**src/rtl/pc_pkg.sv**
```systemverilog
// Shared definitions for the program counter / return-address-stack block.
// Contents:
//   pc_sel_t           - next-address source select encoding
//   PC_ADDR_W_DEF      - default address-path width
//   PC_RAS_DEPTH_DEF   - default number of return-address entries
package pc_pkg;

    localparam int PC_ADDR_W_DEF    = 10;
    localparam int PC_RAS_DEPTH_DEF = 8;

    typedef enum logic [1:0] {
        SEL_IMMED = 2'd0,
        SEL_STACK = 2'd1,
        SEL_RAS   = 2'd2,
        SEL_INTR  = 2'd3
    } pc_sel_t;

endpackage

```
**src/rtl/ras_lifo.sv**
```systemverilog
// Circular return-address LIFO: storage array, top pointer and entry count.
// When full, a push overwrites the oldest entry and raises the sticky
// overflow flag; a pop on an empty stack leaves it untouched and raises the
// sticky underflow flag. Both flags clear only on reset.
// Ports:
//   clk, rst   - clock, synchronous active-high reset
//   push, pop  - stack strobes (push+pop on a non-empty stack replaces top)
//   push_val   - value written by a push
//   top        - current top entry, 0 when empty
//   count      - number of valid entries
//   empty/full - count == 0 / count == RAS_DEPTH
//   ovf/unf    - sticky overflow / underflow flags
module ras_lifo import pc_pkg::*; #(
    parameter int ADDR_W    = PC_ADDR_W_DEF,
    parameter int RAS_DEPTH = PC_RAS_DEPTH_DEF,
    parameter int CNT_W     = $clog2(RAS_DEPTH + 1)
) (
    input  logic              clk,
    input  logic              rst,
    input  logic              push,
    input  logic              pop,
    input  logic [ADDR_W-1:0] push_val,
    output logic [ADDR_W-1:0] top,
    output logic [CNT_W-1:0]  count,
    output logic              empty,
    output logic              full,
    output logic              ovf,
    output logic              unf
);

    localparam int PTR_W = (RAS_DEPTH > 1) ? $clog2(RAS_DEPTH) : 1;
    localparam logic [PTR_W-1:0] PTR_MAX = PTR_W'(RAS_DEPTH - 1);
    localparam logic [CNT_W-1:0] CNT_MAX = CNT_W'(RAS_DEPTH);

    logic [ADDR_W-1:0] mem [RAS_DEPTH];
    logic [PTR_W-1:0]  ptr;      // index of the current top entry
    logic [PTR_W-1:0]  ptr_inc;
    logic [PTR_W-1:0]  ptr_dec;
    logic [CNT_W-1:0]  cnt;
    logic              is_empty;
    logic              is_full;

    // Explicit wrap so depths that are not a power of two stay in range.
    assign ptr_inc  = (ptr == PTR_MAX) ? '0 : ptr + 1'b1;
    assign ptr_dec  = (ptr == '0) ? PTR_MAX : ptr - 1'b1;
    assign is_empty = (cnt == '0);
    assign is_full  = (cnt == CNT_MAX);

    always_ff @(posedge clk) begin
        if (rst) begin
            ptr <= '0;
            cnt <= '0;
            ovf <= 1'b0;
            unf <= 1'b0;
        end else if (push && pop && !is_empty) begin
            mem[ptr] <= push_val;
        end else if (push) begin
            // When full, ptr_inc lands on the oldest entry, overwriting it.
            mem[ptr_inc] <= push_val;
            ptr          <= ptr_inc;
            if (is_full) begin
                ovf <= 1'b1;
            end else begin
                cnt <= cnt + CNT_W'(1);
            end
            // Reaching here with pop set means the stack was empty.
            if (pop) begin
                unf <= 1'b1;
            end
        end else if (pop) begin
            if (is_empty) begin
                unf <= 1'b1;
            end else begin
                ptr <= ptr_dec;
                cnt <= cnt - CNT_W'(1);
            end
        end
    end

    assign top   = is_empty ? '0 : mem[ptr];
    assign count = cnt;
    assign empty = is_empty;
    assign full  = is_full;

endmodule

```
**src/rtl/pc_ras_unit.sv**
```systemverilog
// Program counter with next-address mux and hardware return-address stack.
// Ports:
//   CLK, RST         - clock, synchronous active-high reset
//   FROM_IMMED       - branch/call target from the instruction
//   FROM_STACK       - address popped from the data-memory stack
//   PC_MUX_SEL       - 0 immediate, 1 stack, 2 RAS top, 3 interrupt vector
//   PC_LD, PC_INC    - load mux output / increment (load has priority)
//   RAS_PUSH         - push PC_COUNT+1 onto the RAS
//   RAS_POP          - pop the RAS
//   PC_COUNT         - registered program counter
//   RAS_TOP          - current RAS top, 0 when empty
//   RAS_COUNT        - valid RAS entries
//   RAS_EMPTY/FULL   - RAS occupancy flags
//   RAS_OVF/UNF      - sticky overflow / underflow flags
module pc_ras_unit import pc_pkg::*; #(
    parameter int                ADDR_W    = PC_ADDR_W_DEF,
    parameter int                RAS_DEPTH = PC_RAS_DEPTH_DEF,
    parameter logic [ADDR_W-1:0] INTR_VEC  = '1,
    parameter logic [ADDR_W-1:0] RST_VAL   = '0,
    parameter int                CNT_W     = $clog2(RAS_DEPTH + 1)
) (
    input  logic              CLK,
    input  logic              RST,
    input  logic [ADDR_W-1:0] FROM_IMMED,
    input  logic [ADDR_W-1:0] FROM_STACK,
    input  logic [1:0]        PC_MUX_SEL,
    input  logic              PC_LD,
    input  logic              PC_INC,
    input  logic              RAS_PUSH,
    input  logic              RAS_POP,
    output logic [ADDR_W-1:0] PC_COUNT,
    output logic [ADDR_W-1:0] RAS_TOP,
    output logic [CNT_W-1:0]  RAS_COUNT,
    output logic              RAS_EMPTY,
    output logic              RAS_FULL,
    output logic              RAS_OVF,
    output logic              RAS_UNF
);

    logic [ADDR_W-1:0] pc_q;
    logic [ADDR_W-1:0] pc_plus1;
    logic [ADDR_W-1:0] mux_out;

    // Wraps naturally at the address width; shared by increment and push.
    assign pc_plus1 = pc_q + 1'b1;

    // RAS_TOP reflects storage before any same-cycle pop, which makes the
    // single-cycle RET (load from RAS + pop) return the right address.
    always_comb begin
        mux_out = '0;
        case (pc_sel_t'(PC_MUX_SEL))
            SEL_IMMED: mux_out = FROM_IMMED;
            SEL_STACK: mux_out = FROM_STACK;
            SEL_RAS:   mux_out = RAS_TOP;
            SEL_INTR:  mux_out = INTR_VEC;
            default:   mux_out = '0;
        endcase
    end

    always_ff @(posedge CLK) begin
        if (RST) begin
            pc_q <= RST_VAL;
        end else if (PC_LD) begin
            pc_q <= mux_out;
        end else if (PC_INC) begin
            pc_q <= pc_plus1;
        end
    end

    assign PC_COUNT = pc_q;

    ras_lifo #(
        .ADDR_W   (ADDR_W),
        .RAS_DEPTH(RAS_DEPTH),
        .CNT_W    (CNT_W)
    ) u_ras (
        .clk     (CLK),
        .rst     (RST),
        .push    (RAS_PUSH),
        .pop     (RAS_POP),
        .push_val(pc_plus1),
        .top     (RAS_TOP),
        .count   (RAS_COUNT),
        .empty   (RAS_EMPTY),
        .full    (RAS_FULL),
        .ovf     (RAS_OVF),
        .unf     (RAS_UNF)
    );

endmodule
```
**config.mk**
```make
export PLATFORM = asap7
export DESIGN_NAME = pc_ras_unit
export DESIGN_NICKNAME = d
export VERILOG_FILES = /design/src/rtl/pc_pkg.sv /design/src/rtl/ras_lifo.sv /design/src/rtl/pc_ras_unit.sv
export SDC_FILE = /design/constraint.sdc
export NUM_CORES = 1
export LEC_CHECK = 0
export BUFFER_PORTS_ARGS = -buffer_cell BUFx2_ASAP7_75t_R
export CAP_MARGIN = 20
export CORE_MARGIN = 2
export CORE_UTILIZATION = 40
export CORNER = BC
export DETAILED_ROUTE_END_ITERATION = 8
export PLACE_DENSITY_LB_ADDON = 0.12
export SLEW_MARGIN = 20
export SYNTH_ARGS = -nofsm -noshare
export SYNTH_HDL_FRONTEND = slang
export SYNTH_HIERARCHICAL = 1
export SYNTH_MINIMUM_KEEP_SIZE = 0
export SYNTH_SLANG_ARGS = --single-unit
```
**constraint.sdc**
```tcl
# times in ps, capacitances in fF
create_clock -name CLK -period 230 [get_ports CLK]
set_clock_uncertainty 10 [all_clocks]
set_input_delay 0 -clock CLK [delete_from_list [all_inputs] [get_ports CLK]]
set_output_delay 0 -clock CLK [all_outputs]
set_load 5 [all_outputs]
```
==> impl_metrics.ini, run 1 <==
[run_status]
outcome = finished with violations
violations = negative setup slack

[detailed_routing]
drtIter0Drc = 149
viasPerCell = 6.89
wl_mm = 1.95
wl_m2_um = 820
wl_per_cell_um = 2.28
dr_wl_m4_um = 154
m3WireLength_um = 951
drc = 0
ant_nets = 0
drt_pre_antenna_iters = 4
vias = 5888

[critical_path]
path_class = flip-flop to flip-flop
max_stage_delay_ps = 44
worstPathArrival_ps = 288
critPathTopFamily = compound AO/OA/AOI/OAI gates
cp.required_ps = 269
start_kind = flip-flop
path_buf_inv = 2
worstPathMaxFanout = 9
worstPathCellList = BUFx6f > BUFx6f > NAND2x2 > OA211x2 > OR3x1 > OA211x2 > AND2x2 > AO21x1 > OA22x2 > AO22x2
worst_setup_path_end_kind = flip-flop
slowest_stage = DFFHQNx2

[sta]
hold_viol_final = 0
slew_headroom = 0.791
max_freq_mhz = 4020
setup-tns-final_ps = -263
rsz0062_at_grt = true
post-route-min-period_ps = 249
worstMarginPinSlew_ps = 66.8
setup_ws_ps = -18.9
final-max-slew-violation-count = 0
period_share = 1.08
setup_viol = 20
fin_hold_ws_ps = 3.71

[grt]
grt_use_total = 0.0715
grt_max_degree = 21
grt_pass1_vias = 5382
grt_overflow = 0
grt_pass1_wl_mm = 2.95

[job]
maxCapViolations = 0

[clocking]
cts_tree = built
insertion_delay_ps = 49
cts_root_buffer = BUFx4
clockBufferDepth = 2
cts_buffers = 9
htree_levels = 3
cts.sinks = 102
clkTransAtPathRegs_ps = 21

[synth]
synth_compound_area_frac = 0.275
synth_comb_area_leader = compound AO/OA/AOI/OAI gates
ys_seq_elements = 102
syn_area_um2 = 78.6
synthAdderAreaFrac = 0.00260
yosysSeqAreaShare = 0.378
yosysUniqueCellTypes = 38
postSynthAreaPerCell_um2 = 0.125
ys_warn_count = 33
synthXorXnorAreaFrac = 0.0289
synth-simple-area-share = 0.233
postSynthCellCount = 629
dominantRegCellSynth = DFFHQNx1
syn_nets = 658
synthArstFlopShare = 0

[die]
die_area_um2 = 325
rows = 51
start_util = 0.410
io_pins = 56
die_w_um = 18.0
core_area_um2 = 192
die_y_um = 18.0

[final_layout]
final_cell_mix = 111 x BUFx2, 101 x DFFHQNx1, 80 x NAND2x1
drive_above_1_share = 0.464
layout_commonest_cell = BUFx2
fillers = 959
finish.utilization = 0.485
n_antenna_cell = 0
finalNetCount = 780
fin_cells = 854
syn_to_final_growth_pct = 18.3

[placement]
gp_congestion = 0.580
port_buffers = 55
dpl.cell_count = 772
dp_hpwl_mm = 1.33

[power_and_ir_drop]
powerDensity_nw_per_um2 = 43300
power.leakage_nw = 60.9
vdd_drop_max_v = 0.00928
total_power_w = 0.00403

[worst_hold_path]
hold_class = input port to flip-flop
-- per-stage QoR --
step	cell area, um2	setup slack [ps]
after detailed placement	85.0	-23.3
after global placement	85.0	-23.0
after CTS	92.8	-13.8
after floorplan	78.9	-16.6
after global routing	93.0	-24.2
final	93.0	-18.9
-- power by group --
part           switching [W]  internal, W
clock               0.000214     0.000192
sequential          0.000204      0.00119
combinational        0.00103      0.00119
total                0.00145      0.00258
-- registers in the layout, summed over array words and instances (netlist names), named ones only --
name,cells
u_ras/ovf,1
PC_COUNT,10
u_ras/ptr,3
u_ras/unf,1
u_ras/mem,80
u_ras/count,4
-- what timing repair did --
| action | CTS | global route |
|---|---|---|
| setup buffers | 1 | 0 |
| pin swaps | 9 | 0 |
| endpoints found under the setup margin | 20 | 20 |
| gates resized for setup | 30 | 5 |
| endpoints found under the hold margin | 22 | 0 |
| hold buffers | 64 | 0 |
| cloned | 4 | 1 |
-- cell families after synthesis --
| logic type | Yosys count |
|---|---|
| xor+xnor | 14 |
| simple gates | 204 |
| flops | 102 |
| compound gates | 203 |
| fa+ha+maj | 1 |
| buf+inv | 105 |
-- cells in the mapped netlist (2+ instances only) --
| cell | number | share of area |
|---|---|---|
| AND2x2 | 33 | 0.037 |
| AND3x1 | 17 | 0.019 |
| AND4x1 | 3 | 0.0039 |
| AO21x1 | 54 | 0.060 |
| AO32x1 | 3 | 0.0044 |
| AOI21x1 | 12 | 0.018 |
| BUFx2 | 28 | 0.026 |
| BUFx3 | 7 | 0.0078 |
| BUFx6f | 5 | 0.0093 |
| DFFHQNx1 | 102 | 0.38 |
| INVx1 | 63 | 0.035 |
| NAND2x1 | 84 | 0.093 |
| NOR2x1 | 17 | 0.019 |
| OA211x2 | 47 | 0.070 |
| OA21x2 | 67 | 0.087 |
| OA22x2 | 10 | 0.019 |
| OAI21x1 | 5 | 0.0074 |
| OR2x2 | 2 | 0.0022 |
| OR3x1 | 31 | 0.034 |
| OR4x1 | 10 | 0.013 |
| XNOR2x1 | 2 | 0.0044 |
| XNOR2x2 | 11 | 0.022 |
-- routing by layer --
metal  global-route usage  share of wire  up-vias
M6                      0              0        0
M3                  0.147           0.49      278
M1                      -              -     2375
M5                 0.0104          0.010        0
M4                 0.0232          0.079       17
M7                      0              0        -
M2                  0.165           0.42     3218
-- final cells by class --
type | count | area (um2) | area share
clock buffer | 12 | 1.71 | 0.0183
inverter | 64 | 2.90 | 0.0312
multi-input combinational | 422 | 42.7 | 0.458
sequential | 102 | 29.8 | 0.320
tap | 102 | 2.97 | 0.0320
timing repair buffer | 152 | 13.0 | 0.140
-- worst register-to-register path, delay by kind of cell, from the launching register on --
kind            cells  stage delay (ps)
compound gates      5              111
simple gates        3               47
flops               1               44
buf+inv             2               38
-- path summary, 6_finish.rpt --
| kind | slack, ps | startpoint | end | cells after the start |
|---|---|---|---|---|
| worst max-delay path | -19 | flip-flop | PC_COUNT[7] | 10 |
| worst min-delay path | 4 | FROM_IMMED[0] | PC_COUNT[0] | 5 |
| worst max register to register | -19 | flip-flop | PC_COUNT[7] | 10 |
| worst min register to register | 35 | u_ras/mem[2][7] | u_ras/mem[2][7] | 2 |
No activity file was read; power rests on OpenSTA's default activity.
==> run 2: changes to the inputs <==
- CORE_UTILIZATION: 40 -> 54
==> run 2 against run 1 <==
Net effect:
- the flow still finishes with violations (negative setup slack)
- critical path depth decreased by 1
- sequential power hardly changed
- worst hold slack worse by 1.1 ps
- clock-buffer cell count up 2
- maximum frequency rose by 0.20%
- die area shrank 21%
- via count is 3.2% higher
- combinational power fell by 7%
- largest power group unchanged
- total power is 1.8% lower
==> impl_metrics.ini, run 2 (synthesis results as in run 1) <==
[sta]
setup_viol = 20
rsz0062_at_grt = true
setup_ws_ps = -18.4
max_freq_mhz = 4030
hold_viol_final = 0
worstMarginPinSlew_ps = 69.0
slew_headroom = 0.784
final-max-slew-violation-count = 0
post-route-min-period_ps = 248
period_share = 1.08

[detailed_routing]
drtIter0Drc = 212
vias = 6079
wl_mm = 1.86
ant_nets = 0
m3WireLength_um = 902
drc = 0
drt_pre_antenna_iters = 4
wl_per_cell_um = 2.22
dr_wl_m4_um = 176
viasPerCell = 7.26
wl_m2_um = 728

[final_layout]
regMostFlops = u_ras/mem
n_antenna_cell = 0
largest_reg_flops = 80
final_cell_mix = 117 x BUFx2, 101 x DFFHQNx1, 83 x NAND2x1
drive_above_1_share = 0.458
syn_to_final_growth_pct = 16.3
layout_commonest_cell = BUFx2
finalNetCount = 773
fin_cells = 837

[critical_path]
worst_setup_path_end_kind = flip-flop
path_class = flip-flop to flip-flop
worstPathArrival_ps = 289
cp-endpoint = PC_COUNT[6]
r2r_setup_slack_ps = -18
reg2reg_depth = 9
worstPathMaxFanout = 25
start_kind = flip-flop
timing.rr.end = PC_COUNT[6]
cp.required_ps = 271

[power_and_ir_drop]
combPwrFrac = 0.524
clkPwrFrac = 0.121
powerDensity_nw_per_um2 = 43200
total_power_w = 0.00395
p_switching_w = 0.00144
p_int_w = 0.00252
power.leakage_nw = 58.9
pwr-share-seq = 0.355
vdd_drop_max_v = 0.00857
p_sw_frac = 0.363

[grt]
grt_pass1_vias = 5571
grt_pass1_wl_mm = 2.88
grt_max_degree = 32
grt_overflow = 0
grt_use_total = 0.0859

[placement]
place_ws_ps = -17.9
dp_hpwl_mm = 1.26
dpl.cell_count = 754
gp_congestion = 0.608
port_buffers = 55

[clocking]
cts.sinks = 102
insertion_delay_ps = 51
htree_levels = 3
cts_tree = built
cts_root_buffer = BUFx4
clockBufferDepth = 2
cts_buffers = 9
clkTransAtPathRegs_ps = 23

[die]
rows = 44
die_area_um2 = 258
io_pins = 56
core_area_um2 = 142
die_y_um = 16.1
die_w_um = 16.1
start_util = 0.552

[job]
maxCapViolations = 0

[run_status]
outcome = finished with violations
violations = negative setup slack

[worst_hold_path]
hold_class = input port to flip-flop
==> run 2: cell count changes in the layout (fill, tap and decap cells not counted), moves of 2 or more <==
cell     before  now
BUFx2       111  117
NAND2x2       5    2
BUFx6f       13    6
BUFx3        22   20
BUFx12f       3    1
NAND2x1      80   83
INVx4         0    2
==> run 2: power by group through the flow <==
stage	sequential [W]	combinational (W)	clock, W
final	0.00141	0.00207	0.000478
after global routing	0.00142	0.00215	0.000496
after CTS	0.00140	0.00204	0.000475
after detailed placement	0.00143	0.00200	0
after global placement	0.00143	0.00199	0
after floorplan	0.00140	0.00178	0
==> run 2: worst max-delay path, cell delays in order, from the launching register on <==
cell      delay, ps
DFFHQNx2         53
BUFx6f           23
NAND2x1           8
OA211x2          26
OR3x1            20
OA211x2          28
AND2x2           16
AO21x1           16
OA22x2           19
AO32x1           22
==> run 2: final cells by class <==
class | count | area (um2)
clock inverters | 2 | 0.190
multi-input cells | 422 | 42.5
inverters | 64 | 2.90
well taps | 88 | 2.57
clock buffers | 14 | 2.06
fillers | 726 | 50.9
flip-flops and latches | 102 | 29.8
repair buffers | 145 | 11.5
==> run 2: metrics by stage <==
step           utilization  hold WS, ps  setup TNS (ps)  instance area (um2)
6_report             0.642         2.63            -268                 91.5
5_1_grt              0.642       0.0909            -382                 91.5
4_1_cts              0.640        0.218            -218                 91.2
3_5_place_dp         0.590         22.3            -144                 84.0
3_3_place_gp         0.590         22.1            -133                 84.0
2_1_floorplan            -        -2.52            -156                 78.9
==> run 2: timing repair <==
action / in CTS / in global routing
gates resized for setup: 3 / 8
hold endpoints to repair: 22 / 0
hold buffers: 66 / 0
endpoints found under the setup margin: 20 / 31
pin swaps: 0 / 1
setup buffers: 0 / 1
==> run 2: worst min path at each step <==
| stage | slack (ps) | from | to | depth (start not counted) |
|---|---|---|---|---|
| after floorplan | -3 | RST | u_ras/count[1] | 2 |
| after global placement | 22 | FROM_STACK[6] | PC_COUNT[6] | 3 |
| after detailed placement | 22 | FROM_STACK[6] | PC_COUNT[6] | 3 |
| after CTS | 0.2 | FROM_IMMED[5] | PC_COUNT[5] | 5 |
| after global routing | 0.09 | FROM_IMMED[5] | PC_COUNT[5] | 5 |
| final | 3 | FROM_IMMED[5] | PC_COUNT[5] | 5 |
==> run 2: routing by layer <==
metal / up-vias / GRT usage / part of all wire
M6: 0 / 0 / 0
M7: - / 0 / 0
M4: 38 / 0.0185 / 0.095
M5: 0 / 0.0248 / 0.027
M2: 3286 / 0.197 / 0.39
M3: 390 / 0.174 / 0.49
M1: 2365 / - / -
==> run 3: changes to the inputs <==
- CORE_MARGIN: 2 -> unset
- CORE_UTILIZATION: 54 -> 35
==> run 3 against run 2 <==
Net effect:
- sequential share of layout area is 1.7 points lower
- setup slack worse by 4.6 ps
- final cell count is 6.2% higher
- via count is 1.7% higher
- worst hold slack better by 1.1 ps
- critical path depth is 1 lower
- first-iteration DRC count is 36% lower
- the run still ends with negative setup slack unresolved
- clock power hardly changed
- register-to-register slack worse by 4 ps
- die area is 12% higher
- maximum frequency is 1.8% lower
==> impl_metrics.ini, run 3 (synthesis results as in run 1) <==
[sta]
setup_viol = 20
hold_viol_final = 0
max_freq_mhz = 3950
setup_ws_ps = -23.0
rsz0062_at_grt = true
slew_headroom = 0.794
setup-tns-final_ps = -346
period_share = 1.10
post-route-min-period_ps = 253
final-max-slew-violation-count = 0
worstMarginPinSlew_ps = 66.0

[power_and_ir_drop]
total_power_w = 0.00429
p_int_w = 0.00277
powerDensity_nw_per_um2 = 44400
vdd_drop_max_v = 0.00882
power.leakage_nw = 64.4
combPwrFrac = 0.561
clkPwrFrac = 0.111
p_switching_w = 0.00152
p_sw_frac = 0.355
pwr-share-seq = 0.328

[clocking]
cts_tree = built
cts_buffers = 9
htree_levels = 3
cts.sinks = 102
cts_root_buffer = BUFx4
clkTransAtPathRegs_ps = 23
insertion_delay_ps = 51
clockBufferDepth = 2

[critical_path]
worstPathMaxFanout = 6
worstPathCellList = BUFx6f > BUFx12f > NAND2x2 > OA211x2 > OR3x1 > OA211x2 > BUFx3 > BUFx6f
worstPathArrival_ps = 243
worst_setup_path_end_kind = output pin
cp.required_ps = 220
max_stage_delay_ps = 48
start_kind = flip-flop
critPathTopFamily = buffers and inverters
path_buf_inv = 4
path_class = flip-flop to output pin
slowest_stage = DFFHQNx2

[detailed_routing]
highest_layer = M6
drt_pre_antenna_iters = 4
dr_wl_m4_um = 129
m3WireLength_um = 960
drc = 0
viasPerCell = 6.95
wl_m2_um = 870
vias = 6181
ant_nets = 0
wl_per_cell_um = 2.25
drtIter0Drc = 135
wl_mm = 2.00

[final_layout]
regMostFlops = u_ras/mem
finalNetCount = 803
drive_above_1_share = 0.483
largest_reg_flops = 80
final_cell_mix = 115 x BUFx2, 101 x DFFHQNx1, 81 x NAND2x1
syn_to_final_growth_pct = 22.6
fillers = 1137
layout_commonest_cell = BUFx2
n_antenna_cell = 0

[grt]
grt_pass1_wl_mm = 2.95
grt_use_total = 0.0822
grt_overflow = 0
grt_pass1_vias = 5679
grt_max_degree = 21

[die]
die_w_um = 17.0
die_y_um = 17.0
io_pins = 56
core_area_um2 = 222
start_util = 0.354
die_area_um2 = 289
rows = 55

[run_status]
outcome = finished with violations
violations = negative setup slack

[placement]
port_buffers = 55
dp_hpwl_mm = 1.29
gp_congestion = 0.554

[worst_hold_path]
hold_class = input port to flip-flop

[job]
maxCapViolations = 0
[run 3: path summary, 6_finish.rpt]
path / from / end / slack [ps] / cells past startpoint
worst max-delay path: flip-flop / RAS_TOP[5] / -23 / 8
worst min-delay path: FROM_IMMED[6] / PC_COUNT[6] / 4 / 6
worst max register to register: flip-flop / PC_COUNT[7] / -22 / 11
worst min register to register: u_ras/mem[5][3] / u_ras/mem[5][3] / 36 / 2
[run 3: power by group through the flow]
stage	Sequential (W)	Combinational (W)	Clock, W
floorplan	0.00140	0.00178	0
global placement	0.00143	0.00205	0
detailed placement	0.00143	0.00206	0
CTS	0.00140	0.00228	0.000479
global route	0.00142	0.00250	0.000496
finish	0.00141	0.00241	0.000475
[run 3: worst reg2reg max path, stage delays in order (launching register included)]
cell and delay [ps]:
DFFHQNx2 48, BUFx6f 19, BUFx12f 16, BUFx3 17, NAND2x1 6, OA211x2 26, AO21x1 16, OA211x2 25
AND2x2 18, AO21x1 16, OA22x2 19, AO22x2 19
[run 3: final cells by class]
| type | instances | area (um2) | share of cell area |
|---|---|---|---|
| Sequential cell | 102 | 29.8 | 0.309 |
| Multi-Input combinational cell | 422 | 42.7 | 0.443 |
| Tap cell | 110 | 3.21 | 0.0333 |
| Timing Repair Buffer | 174 | 15.6 | 0.161 |
| Inverter | 64 | 2.89 | 0.0299 |
| Clock inverter | 5 | 0.423 | 0.00439 |
| Timing Repair inverter | 1 | 0.0583 | 0.000605 |
| Clock buffer | 11 | 1.79 | 0.0186 |
[run 3: metrics by stage]
stage / setup WS [ps] / utilization / hold slack [ps] / instances / cell area (um2)
after floorplan: -16.6 / - / -2.52 / 629 / 78.9
after global placement: -16.9 / 0.385 / 21.0 / 783 / 85.5
after detailed placement: -17.5 / 0.385 / 21.2 / 783 / 85.5
after CTS: -23.6 / 0.427 / 1.41 / 879 / 94.9
after global routing: -28.8 / 0.434 / 1.76 / 889 / 96.4
final: -23.0 / 0.434 / 3.71 / 889 / 96.4
[run 3: routing by layer]
metal / vias up / GRT usage
M7: - / 0
M6: 0 / 0
M5: 2 / 0.0192
M4: 38 / 0.0179
M3: 271 / 0.167
M2: 3445 / 0.195
M1: 2425 / -
[run 3: timing repair]
action                                  4_1_cts  5_1_grt
setup buffers                                 6        6
hold endpoints to repair                     19        0
pin swaps                                     1        9
cloned                                        5        4
resized for setup                            38       19
hold buffers                                 69        0
endpoints found under the setup margin       23       56
